==> src/rtl/mips_selfcheck_sequencer.sv <==
// Vector-table replay sequencer for the single-cycle mips core: issues one instruction per
// vector, models data memory on readdata, checks one selected core output per vector.
module mips_selfcheck_sequencer #(
  parameter int DEPTH        = 16,
  parameter int DMEM_AW      = 6,
  parameter int RST_CYCLES   = 2,
  parameter int STOP_ON_FAIL = 0,
  localparam int CW = $clog2(DEPTH + 1),
  localparam int IW = (DEPTH > 1) ? $clog2(DEPTH) : 1,
  localparam int AW = (IW > DMEM_AW) ? IW : DMEM_AW
) (
  input  logic          clk,
  input  logic          reset,
  input  logic          start,
  input  logic [CW-1:0] num_vec,
  input  logic          ld_we,
  input  logic          ld_dmem,
  input  logic [AW-1:0] ld_addr,
  input  logic [31:0]   ld_data,
  input  logic [31:0]   ld_expect,
  input  logic [1:0]    ld_sel,
  output logic          dut_reset,
  output logic [31:0]   instr,
  input  logic [31:0]   pc,
  input  logic          memwrite,
  input  logic [31:0]   aluout,
  input  logic [31:0]   writedata,
  output logic [31:0]   readdata,
  output logic          busy,
  output logic          done,
  output logic          pass,
  output logic [CW-1:0] pass_count,
  output logic [CW-1:0] fail_count,
  output logic [IW-1:0] first_fail
);

  localparam int RW = (RST_CYCLES > 1) ? $clog2(RST_CYCLES) : 1;
  localparam logic [31:0] DEPTH_U = 32'(DEPTH);

  typedef enum logic [2:0] {
    S_IDLE  = 3'd0,
    S_RST   = 3'd1,
    S_ISSUE = 3'd2,
    S_CHECK = 3'd3,
    S_DONE  = 3'd4
  } state_e;

  state_e        state_r, state_n;
  logic [IW-1:0] idx_r, idx_n;
  logic [RW-1:0] rcnt_r, rcnt_n;
  logic [CW-1:0] nvec_r, nvec_n;
  logic [CW-1:0] pcnt_r, pcnt_n;
  logic [CW-1:0] fcnt_r, fcnt_n;
  logic [IW-1:0] ff_r, ff_n;
  logic          done_r, done_n;
  logic          pass_r, pass_n;
  logic          busy_r, busy_n;
  logic          dut_reset_r, dut_reset_n;
  logic [31:0]   instr_r, instr_n;
  logic [31:0]   cap_alu_r;
  logic [31:0]   cap_wd_r;
  logic          match_s;
  logic          last_s;

  logic [31:0] tbl_instr_r  [DEPTH];
  logic [31:0] tbl_expect_r [DEPTH];
  logic [1:0]  tbl_sel_r    [DEPTH];
  logic [31:0] dmem_r       [2**DMEM_AW];

  logic               tbl_we_s;
  logic               dm_ld_we_s;
  logic               core_we_s;
  logic               in_range_s;
  logic [DMEM_AW-1:0] dm_idx_s;
  logic [CW-1:0]      nvec_clamp_s;
  logic               unused_ok_s;

  // Core addresses are word aligned; the byte-offset bits carry no information here.
  assign unused_ok_s  = &{1'b0, aluout[1:0]};
  assign in_range_s   = (aluout[31:DMEM_AW+2] == {(30-DMEM_AW){1'b0}});
  assign dm_idx_s     = aluout[DMEM_AW+1:2];
  assign readdata     = in_range_s ? dmem_r[dm_idx_s] : 32'd0;
  assign tbl_we_s     = ld_we && !busy_r && !ld_dmem && (32'(ld_addr) < DEPTH_U);
  assign dm_ld_we_s   = ld_we && !busy_r && ld_dmem;
  assign core_we_s    = (state_r == S_ISSUE) && memwrite && in_range_s;
  assign nvec_clamp_s = (32'(num_vec) > DEPTH_U) ? CW'(DEPTH) : num_vec;
  assign last_s       = ((CW'(idx_r) + CW'(1'b1)) == nvec_r);

  assign dut_reset  = dut_reset_r;
  assign instr      = instr_r;
  assign busy       = busy_r;
  assign done       = done_r;
  assign pass       = pass_r;
  assign pass_count = pcnt_r;
  assign fail_count = fcnt_r;
  assign first_fail = ff_r;

  // Vector table write port (contents survive reset)
  always_ff @(posedge clk) begin
    if (tbl_we_s) begin
      tbl_instr_r[ld_addr[IW-1:0]]  <= ld_data;
      tbl_expect_r[ld_addr[IW-1:0]] <= ld_expect;
      tbl_sel_r[ld_addr[IW-1:0]]    <= ld_sel;
    end
  end

  // Data memory: core stores during a run, loader writes while idle
  always_ff @(posedge clk) begin
    if (core_we_s) begin
      dmem_r[dm_idx_s] <= writedata;
    end else if (dm_ld_we_s) begin
      dmem_r[ld_addr[DMEM_AW-1:0]] <= ld_data;
    end
  end

  // Compare the selected field; aluout/writedata come from the ISSUE-cycle capture
  always_comb begin
    match_s = 1'b1;
    case (tbl_sel_r[idx_r])
      2'd0:    match_s = 1'b1;
      2'd1:    match_s = (cap_alu_r == tbl_expect_r[idx_r]);
      2'd2:    match_s = (cap_wd_r == tbl_expect_r[idx_r]);
      2'd3:    match_s = (pc == tbl_expect_r[idx_r]);
      default: match_s = 1'b1;
    endcase
  end

  // Next-state, result updates and next-cycle output values
  always_comb begin
    state_n = state_r;
    idx_n   = idx_r;
    rcnt_n  = rcnt_r;
    nvec_n  = nvec_r;
    pcnt_n  = pcnt_r;
    fcnt_n  = fcnt_r;
    ff_n    = ff_r;
    done_n  = done_r;
    pass_n  = pass_r;
    case (state_r)
      S_IDLE, S_DONE: begin
        if (start) begin
          state_n = S_RST;
          idx_n   = {IW{1'b0}};
          rcnt_n  = {RW{1'b0}};
          nvec_n  = nvec_clamp_s;
          pcnt_n  = {CW{1'b0}};
          fcnt_n  = {CW{1'b0}};
          ff_n    = {IW{1'b0}};
          done_n  = 1'b0;
          pass_n  = 1'b0;
        end else begin
          state_n = state_r;
        end
      end
      S_RST: begin
        if (rcnt_r == RW'(RST_CYCLES - 1)) begin
          if (nvec_r == {CW{1'b0}}) begin
            state_n = S_DONE;
            done_n  = 1'b1;
            pass_n  = 1'b1;
          end else begin
            state_n = S_ISSUE;
          end
        end else begin
          rcnt_n = rcnt_r + RW'(1'b1);
        end
      end
      S_ISSUE: state_n = S_CHECK;
      S_CHECK: begin
        if (match_s) begin
          pcnt_n = pcnt_r + CW'(1'b1);
        end else begin
          fcnt_n = fcnt_r + CW'(1'b1);
          if (fcnt_r == {CW{1'b0}}) begin
            ff_n = idx_r;
          end else begin
            ff_n = ff_r;
          end
        end
        if (last_s || (!match_s && (STOP_ON_FAIL != 0))) begin
          state_n = S_DONE;
          done_n  = 1'b1;
          pass_n  = (fcnt_n == {CW{1'b0}});
        end else begin
          state_n = S_ISSUE;
          idx_n   = idx_r + IW'(1'b1);
        end
      end
      default: state_n = S_IDLE;
    endcase

    busy_n      = (state_n == S_RST) || (state_n == S_ISSUE) || (state_n == S_CHECK);
    dut_reset_n = !((state_n == S_ISSUE) || (state_n == S_CHECK));
    if (state_n == S_ISSUE) begin
      instr_n = tbl_instr_r[idx_n];
    end else begin
      instr_n = 32'd0;
    end
  end

  // State, result and output registers
  always_ff @(posedge clk) begin
    if (reset) begin
      state_r     <= S_IDLE;
      idx_r       <= {IW{1'b0}};
      rcnt_r      <= {RW{1'b0}};
      nvec_r      <= {CW{1'b0}};
      pcnt_r      <= {CW{1'b0}};
      fcnt_r      <= {CW{1'b0}};
      ff_r        <= {IW{1'b0}};
      done_r      <= 1'b0;
      pass_r      <= 1'b0;
      busy_r      <= 1'b0;
      dut_reset_r <= 1'b1;
      instr_r     <= 32'd0;
      cap_alu_r   <= 32'd0;
      cap_wd_r    <= 32'd0;
    end else begin
      state_r     <= state_n;
      idx_r       <= idx_n;
      rcnt_r      <= rcnt_n;
      nvec_r      <= nvec_n;
      pcnt_r      <= pcnt_n;
      fcnt_r      <= fcnt_n;
      ff_r        <= ff_n;
      done_r      <= done_n;
      pass_r      <= pass_n;
      busy_r      <= busy_n;
      dut_reset_r <= dut_reset_n;
      instr_r     <= instr_n;
      if (state_r == S_ISSUE) begin
        cap_alu_r <= aluout;
        cap_wd_r  <= writedata;
      end
    end
  end

endmodule

==> config.mk <==
export PLATFORM = ihp-sg13g2
export DESIGN_NAME = mips_selfcheck_sequencer
export DESIGN_NICKNAME = d
export VERILOG_FILES = /design/src/rtl/mips_selfcheck_sequencer.sv
export SDC_FILE = /design/constraint.sdc
export NUM_CORES = 2
export LEC_CHECK = 0
export BUFFER_PORTS_ARGS = -buffer_cell sg13g2_buf_2
export CORE_MARGIN = 22
export CORE_UTILIZATION = 60
export DETAILED_ROUTE_END_ITERATION = 6
export PLACE_DENSITY = 0.82
export SYNTH_ARGS = -nofsm -noshare
export SYNTH_HDL_FRONTEND = slang
export SYNTH_SLANG_ARGS = --single-unit
==> constraint.sdc <==
create_clock -name clk -period 5.85 [get_ports clk]
set_clock_uncertainty 0.15 [all_clocks]
set_input_delay 0 -clock clk [delete_from_list [all_inputs] [get_ports clk]]
set_output_delay 0 -clock clk [all_outputs]
set_load 0.01 [all_outputs]
Word level (Yosys, flattened, before mapping)
Memory sizes are Yosys's and may differ from the RTL's. A register that Yosys moved wholly into a read port is not among the register bits.
Cells that the tools add are included.
{"block": "word_totals", "word_cells": 118, "ram_bits": 3104, "memories": 4, "register_bits": 95}
{"block": "op_classes", "mux": 42, "add_sub_neg": 5, "reduce_logical": 30, "n_eq_ne": 21, "bitwise": 1, "n_lt_le_gt_ge": 2}
{"memory": "dmem_r", "depth": 64, "width": 32, "read_ports": 1, "rd_clocked_by_memory_dff": 0, "wr": 1, "line": "68", "text": "logic [31:0] dmem_r [2**DMEM_AW];"}
{"memory": "tbl_expect_r", "depth": 16, "width": 32, "read_ports": 1, "rd_clocked_by_memory_dff": 1, "wr": 1, "line": "66", "text": "logic [31:0] tbl_expect_r [DEPTH];"}
{"memory": "tbl_instr_r", "depth": 16, "width": 32, "read_ports": 1, "rd_clocked_by_memory_dff": 1, "wr": 1, "line": "65", "text": "logic [31:0] tbl_instr_r [DEPTH];"}
{"memory": "tbl_sel_r", "depth": 16, "width": 2, "read_ports": 1, "rd_clocked_by_memory_dff": 1, "wr": 1, "line": "67", "text": "logic [1:0] tbl_sel_r [DEPTH];"}
{"operator": "== test 32 bit", "n": 3}
{"operator": "two-way mux 32 bit", "n": 2}
{"operator": "OR reduction 32 bit", "n": 1}
{"operator": "two-way mux 4 bit", "n": 7}
{"operator": "two-way mux 5 bit", "n": 5}
{"operator": "logical NOT 24 bit", "n": 1}
{"operator": "case mux 5 bit (2 select lines)", "n": 2}
{"operator": "case mux 4 bit (2 select lines)", "n": 2}
{"operator": "logical NOT 5 bit", "n": 3}
{"operator": "two-way mux 1 bit", "n": 14}
{"operator": "inequality test 2 bit, second input constant", "n": 7}
{"operator": "== test 3 x 2 -> 1 bit, second input constant", "n": 4}
{"operator": "two-way mux 3 bit", "n": 4}
{"operator": "case mux 3 bit (4 select lines)", "n": 1}
{"operator": "adder 5 x 1 -> 5 bit, second input constant", "n": 2}
{"operator": "== test 3 x 1 -> 1 bit, second input constant", "n": 2}
{"operator": "logical AND 1 bit", "n": 6}
{"operator": "< comparator 6 x 5 -> 1 bit, second input constant", "n": 1}
{"operator": "two-way mux 6 bit", "n": 1}
{"operator": "case mux 1 bit (3 select lines)", "n": 2}
{"operator": "AND reduction 2 bit", "n": 3}
{"operator": "adder 4 x 1 -> 5 bit, second input constant", "n": 1}
{"operator": "== test 5 bit", "n": 1}
{"operator": "greater-than comparator 5 bit, second input constant", "n": 1}
{"operator": "18 further kinds", "n": 25}

Depth between registers and ports, before layout
{"block": "depth", "ltp_word": 8, "mapped_depth": 20}

Worst setup path after synthesis
OpenSTA, ideal clock, no wires.
{"block": "synth_path", "path_type": "reg-to-reg", "start": "reg idx_r[0] (netlist name)", "end": "reg pcnt_r[3] (netlist: pass_count[3])", "stages_incl_launch_ff": 17, "setup_time_ps": 122, "path_slack_ps": 3435, "t_required_ps": 5578, "t_arrival_ps": 2143, "cell_sequence": "dfrbpq_1 > buf_8 > buf_16 > buf_16 > buf_4 > mux4_1 > mux4_1 > or3_1 > a221oi_1 > a21oi_1 > nor4_2 > buf_8 > and3_1 > a22oi_1 > buf_4 > nor2_1 > mux2_1"}
{"item": "end signal: assignment", "line": "208", "text": "pcnt_r <= {CW{1'b0}};"}
{"item": "end signal: assignment", "line": "223", "text": "pcnt_r <= pcnt_n;"}
{"item": "end: declaration", "line": "52", "text": "logic [CW-1:0] pcnt_r, pcnt_n;"}

==> metrics.txt <==
FF-to-FF path depth 15; Worst R2R Start idx_r[0]; clk slew on worst S/H paths 30 ps; Clock Latency Late Sink 490 ps; global route overflow 0; first-pass GRT wire length 883000 um; Setup TNS 0 ps; final hold vios 0; Mapped Area 0.275 mm2; PnR Total Power 0.0562 W; Port-buffer cells 260; final WL 607000 um; Syn-to-layout area delta 18.6%; area of the core 0.455 mm2; clock root cell buf_16; area leader, netlist dfrbpq_1; fin nets 16.6k; Die ar. 0.519 mm2; Worst Path Max Fanout 8; Initial Util 60.3%; largest family of logic cells by synthesized area multiplexers; Power per Cell Area 173 mW/mm2; mux share of post-synthesis cell area 20.8%; WL per Instance 36.8 um; deepest clock path buffer count 4; CP Data Required Time 6070 ps; area occupied by multi-input gates 0.0997 mm2; fin. max-slew vios 0; Worst R2R Setup Slack 1080 ps; Layout fillers 17.4k; Final setup viols 0; via count 108k; Synth top area share 57.6%; post-synth cell types 39; maximum VDD drop 13400 uV; total CTS buffers 485; CTS tree done; commonest register cell after synthesis dfrbpq_1; Fmax 0.209 GHz; Max-cap violations 0; Worst Path Class, Setup reg2reg; Final period util 81.6%; Worst slew margin 45.1%; post-synthesis register bit count 3231; sequential area share after synthesis 57.6%; hold_sp dmem_r[51][10]; Vert. Die Dim 720 um; WHS Endpoint dmem_r[51][10]; crit start category register; simple-gate share of the synthesized area 7.46%; routability congestion estimate 0.527; Mapped Cells 11.8k; post-synthesis compound-gate area fraction 7.80%; YS warnings 1; HPWL after DPL 434000 um; post-layout min period 4770 ps; Slew @ Worst Pin 1380 ps; RSZ-0062 raised after global routing false; min-delay worst type reg2reg; DRT Pass-1 Iters 5; Hold Path Depth 2; Leak 10600 nW; largest cells by area after synthesis dfrbpq_1 58%, mux4_1 13%, mux2_1 7.6%; n_taps 0; xor/xnor share of the synthesized area 0.238%; DRC errors left 0; sequential cell area 0.158 mm2; row cnt 178; status finished with violations; failing checks fanout limit; CP Capture Type register; max-fanout violation count 2; initial antenna violation count 10; clk sinks 3231; commonest cells after routing, fill and taps aside 3231 x dfrbpq_1, 3231 x tiehi, 2264 x nand2_1; Avg Cell Area, Syn 23.2 um2; Max H-tree Level 6; Critical R2R Capture fail_count[1]; largest net degree at the start of global routing 17; Critical Path AT 5000 ps; number of vias per cell 6.52; DRT iter0 DRCs 8054; vias in the first global route 107k; Die X 720 um; post-route ant nets 0; Ports 261; layout cell share with drive strength beyond 1 5.19%; Total GRT Usage 14.5%
-- final cells by class --
| class | instances | share of cell area (%) |
|---|---|---|
| Antenna cell | 7 | 0.0117 |
| Clock buffer | 529 | 7.37 |
| Clock inverter | 1 | 0.00167 |
| Inverter | 29 | 0.0485 |
| Multi-Input combinational cell | 7193 | 30.6 |
| Sequential cell | 3231 | 48.6 |
| Tie cell | 3231 | 7.20 |
| Timing Repair Buffer | 2264 | 6.18 |
-- worst max path at each step --
stage                        start       endpoint  slack, ps
after floorplan           idx_r[0]  pass_count[3]       3440
after global placement    idx_r[1]  first_fail[2]       1950
after detailed placement  idx_r[0]  first_fail[3]       1900
after global routing      idx_r[0]  fail_count[1]        950
final                     idx_r[0]  fail_count[1]       1080
after CTS                 idx_r[0]  pass_count[0]       1400
-- power breakdown --
group	total [W]	internal, W	switching (W)
Combinational	0.00345	0.00165	0.00180
Clock	0.0199	0.0131	0.00678
Sequential	0.0329	0.0322	0.000621
Total	0.0562	0.0470	0.00920
-- metrics by stage --
step	instance area [um2]	worst slack (ps)	hold slack (ps)	util [%]	instances
CTS	326000	1400	1.38	71.6	16500
global route	326000	946	22.9	71.6	16500
floorplan	298000	3440	-44.2	-	15100
finish	326000	1080	128	71.6	16500
global placement	296000	1950	32.7	65.1	15600
detailed placement	296000	1900	33.1	65.1	15600
-- critical path: stages, from the launching register on --
cell	delay, ps
dfrbpq_1	300
buf_2	240
buf_2	210
buf_1	360
buf_1	420
mux4_1	340
mux4_1	330
nor2b_1	130
nor4_1	230
a22oi_1	180
dlygate4sd3_1	460
nor4_2	330
dlygate4sd3_1	530
a21oi_1	110
nor4_1	200
a21o_1	130
-- repair_timing --
item / 4_1_cts / 5_1_grt
hold buffers: 344 / 0
resized for setup: 0 / 0
setup buffers: 0 / 0
hold endpoints to repair: 1330 / 0
-- kinds of logic (layout without fill, tap and decap cells) --
logic type | after synthesis | after routing
AND/OR/NAND/NOR | 2695 | 2695
XOR/XNOR | 45 | 45
AO/OA/AOI/OAI | 2348 | 2348
buffers and inverters | 1400 | 2823
multiplexers | 2105 | 2105
other | 1 | 3238
flip-flops | 3231 | 3231
-- state kept, by name, indices dropped and copies added (netlist names) --
| name | count |
|---|---|
| busy | 1 |
| cap_alu_r | 32 |
| cap_wd_r | 32 |
| dmem_r | 2048 |
| done | 1 |
| dut_reset | 1 |
| fail_count | 5 |
| first_fail | 4 |
| idx_r | 4 |
| instr | 32 |
| nvec_r | 5 |
| pass | 1 |
| pass_count | 5 |
| rcnt_r | 1 |
| state_r | 3 |
| tbl_expect_r | 512 |
| tbl_instr_r | 512 |
| tbl_sel_r | 32 |
-- synthesized netlist by cell type (4+ instances only) --
master and count:
a22oi_1 20, nor2b_1 91, mux4_1 947, or2_1 75, nand2_1 2264, and2_1 25
buf_4 245, xnor2_1 25, xor2_1 20, buf_16 11, nand2b_1 54, nor2_1 71
a21o_1 8, inv_1 29, or3_1 14, a221oi_1 4, nand3_1 21, nor3_2 4
nand4_1 7, nor3_1 15, nand3b_1 12, buf_2 237, mux2_1 1155, a21oi_1 199
and3_2 9, dfrbpq_1 3231, buf_1 639, o21ai_1 2112, and3_1 8, a21oi_2 5
nor4_1 16, buf_8 239
-- metal layers --
metal / routed length (um) / GRT usage, % / share of wire (%)
Metal3: 253000 / 21.8 / 42
Metal2: 313000 / 36.3 / 52
Metal4: 39100 / 1.05 / 6.4
Metal5: 1800 / 0.0904 / 0.30
No activity file was read; power rests on OpenSTA's default activity.
